==> config.mk <==
export PLATFORM = ihp-sg13g2
export DESIGN_NAME = pipeline_result_fifo
export DESIGN_NICKNAME = d
export VERILOG_FILES = /design/src/rtl/pipeline_result_pkg.sv /design/src/rtl/pipeline_result_fifo_mem.sv /design/src/rtl/pipeline_result_fifo.sv
export SDC_FILE = /design/constraint.sdc
export NUM_CORES = 1
export LEC_CHECK = 0
export ABC_CLOCK_PERIOD_IN_PS = 3800
export BUFFER_PORTS_ARGS = -buffer_cell sg13g2_buf_2
export CORE_MARGIN = 30
export CORE_UTILIZATION = 35
export DETAILED_ROUTE_END_ITERATION = 10
export PLACE_DENSITY_LB_ADDON = 0.05
export SLEW_MARGIN = 30
export SYNTH_ARGS = -nofsm -noshare
export SYNTH_HDL_FRONTEND = slang
export SYNTH_HIERARCHICAL = 1
export SYNTH_SLANG_ARGS = --single-unit
==> constraint.sdc <==
create_clock -name clk -period 3.8 [get_ports clk]
set_input_delay 0.19 -clock clk [delete_from_list [all_inputs] [get_ports clk]]
set_output_delay 0.19 -clock clk [all_outputs]
set_load 0.01 [all_outputs]
==> src/rtl/pipeline_result_pkg.sv <==
// Shared types and constants for the pipeline result FIFO.
package pipeline_result_pkg;

  typedef enum logic {
    RUN      = 1'b0,
    OVF_HOLD = 1'b1
  } state_t;

  localparam int DROP_CNT_WIDTH = 16;
  localparam logic [DROP_CNT_WIDTH-1:0] DROP_CNT_MAX = 16'hFFFF;

endpackage

==> src/rtl/pipeline_result_fifo_mem.sv <==
// FIFO storage array: synchronous write, asynchronous read, no reset.
module pipeline_result_fifo_mem #(
  parameter int DATA_WIDTH = 32,
  parameter int DEPTH      = 8,
  parameter int ADDR_WIDTH = $clog2(DEPTH)
) (
  input  logic                  clk,
  input  logic                  we,
  input  logic [ADDR_WIDTH-1:0] waddr,
  input  logic [DATA_WIDTH-1:0] wdata,
  input  logic [ADDR_WIDTH-1:0] raddr,
  output logic [DATA_WIDTH-1:0] rdata
);

  logic [DATA_WIDTH-1:0] mem [DEPTH];

  always_ff @(posedge clk) begin
    if (we) begin
      mem[waddr] <= wdata;
    end
  end

  assign rdata = mem[raddr];

endmodule

==> src/rtl/pipeline_result_fifo.sv <==
// First-word-fall-through capture FIFO for the pipeline host's result port.
// Optional running XOR checksum of accepted words: PIPELINE_RESULT_FIFO_CHECKSUM_EN.
module pipeline_result_fifo
  import pipeline_result_pkg::*;
#(
  parameter  int DATA_WIDTH = 32,
  parameter  int DEPTH      = 8,
  localparam int ADDR_WIDTH = $clog2(DEPTH)
) (
  input  logic                      clk,
  input  logic                      rst,
  input  logic [DATA_WIDTH-1:0]     in_data,
  input  logic                      in_valid,
  output logic [DATA_WIDTH-1:0]     out_data,
  output logic                      out_valid,
  input  logic                      out_ready,
  input  logic                      flush,
  output logic [ADDR_WIDTH:0]       level,
  output logic                      full,
  output logic                      empty,
  output logic                      overflow,
  output logic [DROP_CNT_WIDTH-1:0] dropped_count
`ifdef PIPELINE_RESULT_FIFO_CHECKSUM_EN
  ,
  output logic [DATA_WIDTH-1:0]     checksum
`endif
);

  localparam logic [ADDR_WIDTH:0] LEVEL_FULL = (ADDR_WIDTH+1)'(DEPTH);

  state_t                    state;
  logic [ADDR_WIDTH-1:0]     rd_ptr;
  logic [ADDR_WIDTH-1:0]     wr_ptr;
  logic [ADDR_WIDTH:0]       level_q;
  logic [DROP_CNT_WIDTH-1:0] drop_cnt;
  logic                      overflow_q;

  logic pop;
  logic push;
  logic drop;
  logic mem_we;

  assign level         = level_q;
  assign full          = (level_q == LEVEL_FULL);
  assign empty         = (level_q == '0);
  assign out_valid     = !empty;
  assign overflow      = overflow_q;
  assign dropped_count = drop_cnt;

  assign pop    = out_valid && out_ready;
  assign push   = in_valid && (state == RUN) && (!full || pop);
  assign drop   = in_valid && !push;
  // Flush discards the same-cycle push, so the array must not be written either.
  assign mem_we = push && !flush && !rst;

  pipeline_result_fifo_mem #(
    .DATA_WIDTH (DATA_WIDTH),
    .DEPTH      (DEPTH),
    .ADDR_WIDTH (ADDR_WIDTH)
  ) u_mem (
    .clk   (clk),
    .we    (mem_we),
    .waddr (wr_ptr),
    .wdata (in_data),
    .raddr (rd_ptr),
    .rdata (out_data)
  );

  always_ff @(posedge clk) begin
    if (rst || flush) begin
      rd_ptr  <= '0;
      wr_ptr  <= '0;
      level_q <= '0;
    end else begin
      if (push) begin
        wr_ptr <= wr_ptr + 1'b1;
      end
      if (pop) begin
        rd_ptr <= rd_ptr + 1'b1;
      end
      if (push && !pop) begin
        level_q <= level_q + 1'b1;
      end else if (pop && !push) begin
        level_q <= level_q - 1'b1;
      end
    end
  end

  // Once a word is lost, stay in OVF_HOLD until software flushes or resets.
  always_ff @(posedge clk) begin
    if (rst || flush) begin
      state      <= RUN;
      overflow_q <= 1'b0;
      drop_cnt   <= '0;
    end else begin
      if (drop) begin
        overflow_q <= 1'b1;
        if (drop_cnt != DROP_CNT_MAX) begin
          drop_cnt <= drop_cnt + 1'b1;
        end
      end
      case (state)
        RUN: begin
          if (drop) begin
            state <= OVF_HOLD;
          end
        end
        OVF_HOLD: begin
          state <= OVF_HOLD;
        end
        default: begin
          state <= RUN;
        end
      endcase
    end
  end

`ifdef PIPELINE_RESULT_FIFO_CHECKSUM_EN
  logic [DATA_WIDTH-1:0] checksum_q;

  assign checksum = checksum_q;

  always_ff @(posedge clk) begin
    if (rst || flush) begin
      checksum_q <= '0;
    end else if (push) begin
      checksum_q <= checksum_q ^ in_data;
    end
  end
`endif

endmodule

==> results of run 1 <==
## placed cells by master (no fill, tap or decap), types with 5 or more instances in the layout
cell      netlist  routed
mux2_1        226     226
inv_1           6       6
a21oi_1        16      16
nand2_1        13      13
and2_1          7       7
buf_1          41      67
nor2_2          6       6
mux2_2         64      64
dfrbpq_1      284     284
nand3_1        17      17
buf_2           7      92
nor2_1         20      20
tiehi           2     284
buf_8          25       9
xor2_1          6       6
mux4_1         64      64
nand2b_1        6       6
nand4_1         5       5
o21ai_1         5       5
and4_1          5       5
buf_16          0      40
## worst max-delay path, delay by kind of cell, from the launching register on
family / cells / cell delay [ps]
DFF: 1 / 330
muxes: 2 / 470
buffers and inverters: 3 / 850
## final cells by class
type | instances | area, µm² | share of cell area [%]
Inverter | 7 | 43.5 | 0.152
Clock buffer | 49 | 2030 | 7.08
Tie cell | 284 | 2060 | 7.20
Multi-Input combinational cell | 497 | 9250 | 32.3
Sequential cell | 284 | 13900 | 48.6
Timing Repair Buffer | 159 | 1320 | 4.61
Clock inverter | 1 | 10.9 | 0.0380
## cells by family (layout without fill, tap and decap cells)
group           after synthesis  count (layout)  synth area share [%]
mux                         354             354                  32.1
other cells                   2             284                0.0597
flops                       284             284                  57.2
buf+inv                      90             216                  4.69
compound gates               32              32                  1.37
xor+xnor                     10              10                 0.597
simple gates                101             101                  3.92
## report_power, final
part           internal [mW]  total, mW  switching [mW]
logic                  0.305      0.498           0.193
clock network           1.70       2.60           0.900
registers               4.31       4.38          0.0700
## registers in the layout, indices dropped and copies added, names as in the netlist
register / count
dropped_count: 16
level: 4
rd_ptr: 3
u_mem/mem: 256
wr_ptr: 3
overflow: 1
state: 1
## metrics by stage
stage                     instances  worst slack [ps]  hold slack [ps]  util, %
after floorplan                1155              2290              289        -
after global placement         1231              1680              308     38.7
after detailed placement       1231              1630              309     38.7
after CTS                      1281              1500             93.7     41.7
after global routing           1281              1430             90.9     41.7
final                          1281              1640              133     41.7
## routing by layer
metal	track usage, %	vias up
Metal4	0	0
Metal2	12.3	3332
Metal5	0	-
Metal1	-	4031
Metal3	10.0	16
## Yosys cell counts
cell type | instances | area (µm²)
nor2_1 | 20 | 145
mux2_2 | 64 | 1280
xnor2_1 | 4 | 58.1
or2_1 | 3 | 27.2
tiehi | 2 | 14.5
o21ai_1 | 5 | 45.4
and2_1 | 7 | 63.5
buf_4 | 10 | 145
a21oi_1 | 16 | 145
nand2_2 | 1 | 10.9
or3_1 | 1 | 12.7
inv_1 | 6 | 32.7
nor2_2 | 6 | 65.3
or4_1 | 2 | 29.0
inv_4 | 1 | 10.9
nor2b_1 | 3 | 27.2
a21oi_2 | 1 | 14.5
xor2_1 | 6 | 87.1
a22oi_1 | 3 | 32.5
nand2b_1 | 6 | 54.4
dfrbpq_1 | 284 | 13900
buf_2 | 7 | 63.5
and4_1 | 5 | 72.6
nand2b_2 | 1 | 14.5
nor3_1 | 3 | 27.2
nand3b_1 | 2 | 25.4
buf_1 | 41 | 298
and3_1 | 3 | 38.1
nor4_1 | 1 | 10.9
nand4_1 | 5 | 54.4
nor2b_2 | 1 | 12.7
mux2_1 | 226 | 4100
nand2_1 | 13 | 94.3
and3_2 | 1 | 12.7
a221oi_1 | 3 | 43.5
mux4_1 | 64 | 2440
buf_8 | 25 | 590
nand3_1 | 17 | 154
a21o_1 | 4 | 50.8
## worst max path at each step
stage | from | end | slack (ps) | cells after the start
after detailed placement | level[1] | u_mem/mem[5][6] | 1630 | 9
after global placement | level[1] | u_mem/mem[5][7] | 1680 | 9
after floorplan | flush | u_mem/mem[3][10] | 2290 | 9
after CTS | rd_ptr[2] | out_data[1] | 1500 | 5
after global routing | rd_ptr[1] | out_data[6] | 1430 | 6
final | rd_ptr[2] | out_data[7] | 1640 | 5
==> results.cfg, run 1 <==
[sta]
max_slew_margin_pct = 79.5
layout_min_cycle_time_ps = 2160
slew_viol_final = 0
rsz0062_at_grt = no
setup_viol = 0
tightest_slew_ps = 515
skew_ps = 5.37
fin_crit_sh_pct = 56.8
drv_fanout = 0
setup_tns_ps = 0
hold_viol_final = 0
fmax_ghz = 0.463

[drt]
drt_pre_antenna_iters = 4
ant_nets = 0
wl_per_cell_um = 34.1
wl_metal2_mm = 22.2
drtIter0Drc = 183
drc = 0
vias = 7379
routed-wl-metal3_mm = 21.4
dr.max_layer_used = Metal4
viasPerCell = 5.76
drt_wl_total_mm = 43.7
metal4_length_um = 32

[worst_setup_path]
reg2reg_to = u_mem/mem[5][6]
cp.arrival_ps = 1970
critPathSlowestCell = buf_1
r2r_cells = 9
reg2reg_slack_ps = 1710
critPathMaxFanout = 8
critPathMaxStageDelay_ps = 420
worstReg2RegStart = level[1]
critPathCaptureType = output port
cpMostUsedCell = buf_1
worstPathRequired_ps = 3610
start_kind = register
path_class = reg -> out
crit_chain = buf_1, buf_1, mux4_1, mux2_1, buf_2

[cells_and_area]
layout-drive-gt1-share_pct = 17.0
n_fill_cell = 3967
fin_area_um2 = 28600
n_antenna_cell = 0
nets = 1315
area_growth_pct = 17.7

[synth]
synthesis.area_um2 = 24300
synth.distinct_cells = 39
syn-mean-instance-area_um2 = 27.8
synthCells = 873
yosys_warnings = 4
ys_ff_latch = 284
synth-seq-area-share_pct = 57.2

[die]
die_h_um = 324
io_pins = 93
initial_core_util_pct = 35.4
rows = 69
core_um2 = 68600
tap_cells = 0
die_x_um = 324
fp.dieArea_um2 = 105000

[flow_run]
max_cap_violations = 0

[power]
total_power_mw = 7.48
p_per_area_nw_per_um2 = 261
peakVddDrop_uv = 2400
leakage_nw = 2680

[clocking]
cts.sinks = 284
cts_setup_buffers = 0
clkSlewWorstSetupHoldPaths_ps = 30
clockBufferDepth = 3
htreeDepth = 3
cts.repair.resized = 0
cts_buffers = 45
cts_tree = done
cts_root_buffer = buf_8
clk-insertion-delay-late_ps = 310
cts_hold_buf = 0

[grt]
track_usage_pct = 5.54
grt_pass1_wl_mm = 65.2
grt_overflow = 0
grt_antenna_before_repair = 0
grt_pass1_vias = 8546
grt_max_degree = 9

[place]
post-dp-hpwl_mm = 31.8
portBuffers = 92
globalplace.congestion = 0.504
post_dp_cell_area_um2 = 26600

[min_path]
holdCritStartpoint = in_data[16]
min_to = u_mem/mem[5][16]
holdPathStages = 2
hold_class = in -> reg

[status]
status = finished, final reports clean
No activity file was read; power rests on OpenSTA's default activity.
==> run 2: changes to the inputs <==
--- a/config.mk
+++ b/config.mk
@@ -5,7 +5,7 @@
 export SDC_FILE = /design/constraint.sdc
 export NUM_CORES = 1
 export LEC_CHECK = 0
-export ABC_CLOCK_PERIOD_IN_PS = 3800
+export ABC_CLOCK_PERIOD_IN_PS = 1850
 export BUFFER_PORTS_ARGS = -buffer_cell sg13g2_buf_2
 export CORE_MARGIN = 30
 export CORE_UTILIZATION = 35
==> constraint.sdc (replaced) <==
create_clock -name clk -period 1.85 [get_ports clk]
set_input_delay 0.0925 -clock clk [delete_from_list [all_inputs] [get_ports clk]]
set_output_delay 0.0925 -clock clk [all_outputs]
set_load 0.01 [all_outputs]
==> results.cfg, run 2 (synthesis gave the netlist of run 1 again) <==
[grt]
grt_pass1_wl_mm = 65.4
grt_max_degree = 9
grt_pass1_vias = 8449
track_usage_pct = 5.55
grt_overflow = 0
grt_antenna_before_repair = 0

[sta]
layout_min_cycle_time_ps = 1660
max_slew_margin_pct = 82.8
fin_crit_sh_pct = 89.7
setup_viol = 0
drv_fanout = 0
setup_tns_ps = 0
rsz0062_at_grt = no
tightest_slew_ps = 432
hold_viol_final = 0
fmax_ghz = 0.603
skew_ps = 8.46
slew_viol_final = 0

[place]
post-dp-hpwl_mm = 31.9
portBuffers = 92
globalplace.congestion = 0.502

[die]
io_pins = 93
die_h_um = 324
core_um2 = 68600
rows = 69
initial_core_util_pct = 35.4
tap_cells = 0
die_x_um = 324
fp.dieArea_um2 = 105000

[clocking]
cts_tree = done
cts_root_buffer = buf_8
clkSlewWorstSetupHoldPaths_ps = 30
clk-insertion-delay-late_ps = 310
cts_setup_buffers = 0
clockBufferDepth = 3
cts.sinks = 284
htreeDepth = 3
cts_hold_buf = 0
cts.repair.resized = 0
cts_buffers = 45

[power]
p_per_area_nw_per_um2 = 530
leakage_nw = 2660
cell_internal_pwr_mw = 13.0
power_frac_clock_pct = 34.9
peakVddDrop_uv = 5850
switching_share_pct = 15.7
power.switching_mw = 2.41
p_seq_share_pct = 58.4
pwr-share-comb_pct = 6.6

[cells_and_area]
nets = 1335
mostFrequentLayoutCells = 284 x dfrbpq_1, 284 x tiehi, 226 x mux2_1
layout-drive-gt1-share_pct = 20.1
area_growth_pct = 19.3
n_antenna_cell = 0
utilization_pct = 42.3
top_register = u_mem/mem
n_fill_cell = 3976
largest_reg_flops = 256

[worst_setup_path]
critPathMaxFanout = 8
start_kind = register
worstReg2RegStart = level[3]
reg2reg_slack_ps = 210
worstPathRequired_ps = 1760
cp.arrival_ps = 1570
r2r_cells = 9
reg2reg_to = u_mem/mem[5][1]
endpoint = out_data[11]
crit_start = rd_ptr[2]
path_class = reg -> out
critPathCaptureType = output port

[min_path]
holdPathStages = 2
hold_class = in -> reg

[drt]
drt_pre_antenna_iters = 4
vias = 7353
drc = 0
drtIter0Drc = 179
drt_wl_total_mm = 43.8
wl_per_cell_um = 33.6
viasPerCell = 5.65
ant_nets = 0

[flow_run]
max_cap_violations = 0

[status]
status = finished, final reports clean
[run 2: changes by cell type in the layout (fill, tap and decap cells not counted)]
cell,previous run,this run
buf_4,0,7
buf_2,92,119
buf_8,9,18
buf_1,67,44
[run 2: how the worst min path moves through the flow]
stage | endpoint | start
floorplan | overflow | overflow
global placement | u_mem/mem[0][12] | u_mem/mem[0][12]
detailed placement | u_mem/mem[5][27] | u_mem/mem[5][27]
CTS | u_mem/mem[3][26] | in_data[26]
global route | u_mem/mem[5][13] | in_data[13]
finish | u_mem/mem[7][9] | in_data[9]
[run 2: cell type report]
cell class	count	area [µm²]	share of cell area (%)
Clock buffer	49	2030	6.99
Clock inverter	1	10.9	0.0375
Inverter	7	43.5	0.150
Multi-Input combinational cell	497	9250	31.9
Sequential cell	284	13900	48.0
Tie cell	284	2060	7.10
Timing Repair Buffer	179	1710	5.90
[run 2: through the flow]
step           area (µm²)  hold WS [ps]  setup slack (ps)  total power, mW  instances
2_1_floorplan       26400           265               440             9.76       1155
3_3_place_gp        27000           308               250             10.1       1251
3_5_place_dp        27000           309               203             10.1       1251
4_1_cts             29000          2.01              93.6             15.5       1301
5_1_grt             29000          2.22              3.81             15.9       1301
6_report            29000          40.3               191             15.4       1301
[run 2: critical path, cell delays in order (launching register included)]
cell      delay [ps]
dfrbpq_1         350
buf_1            350
mux4_1           330
mux2_1           130
buf_2             90
[run 2: power groups by stage]
stage,clock (mW),sequential [mW],combinational [mW]
floorplan,0,9.00,0.765
CTS,5.47,8.99,1.05
detailed placement,0,9.06,1.04
global route,5.70,9.02,1.13
finish,5.37,8.99,1.02
global placement,0,9.06,1.04
[run 2: routing by layer]
metal   vias to the layer above  global-route usage [%]  wire [µm]
Metal1                     4057                       -          -
Metal3                       10                    9.86      21300
Metal2                     3286                    12.6      22500
Metal5                        -                       0          0
Metal4                        0                       0         33
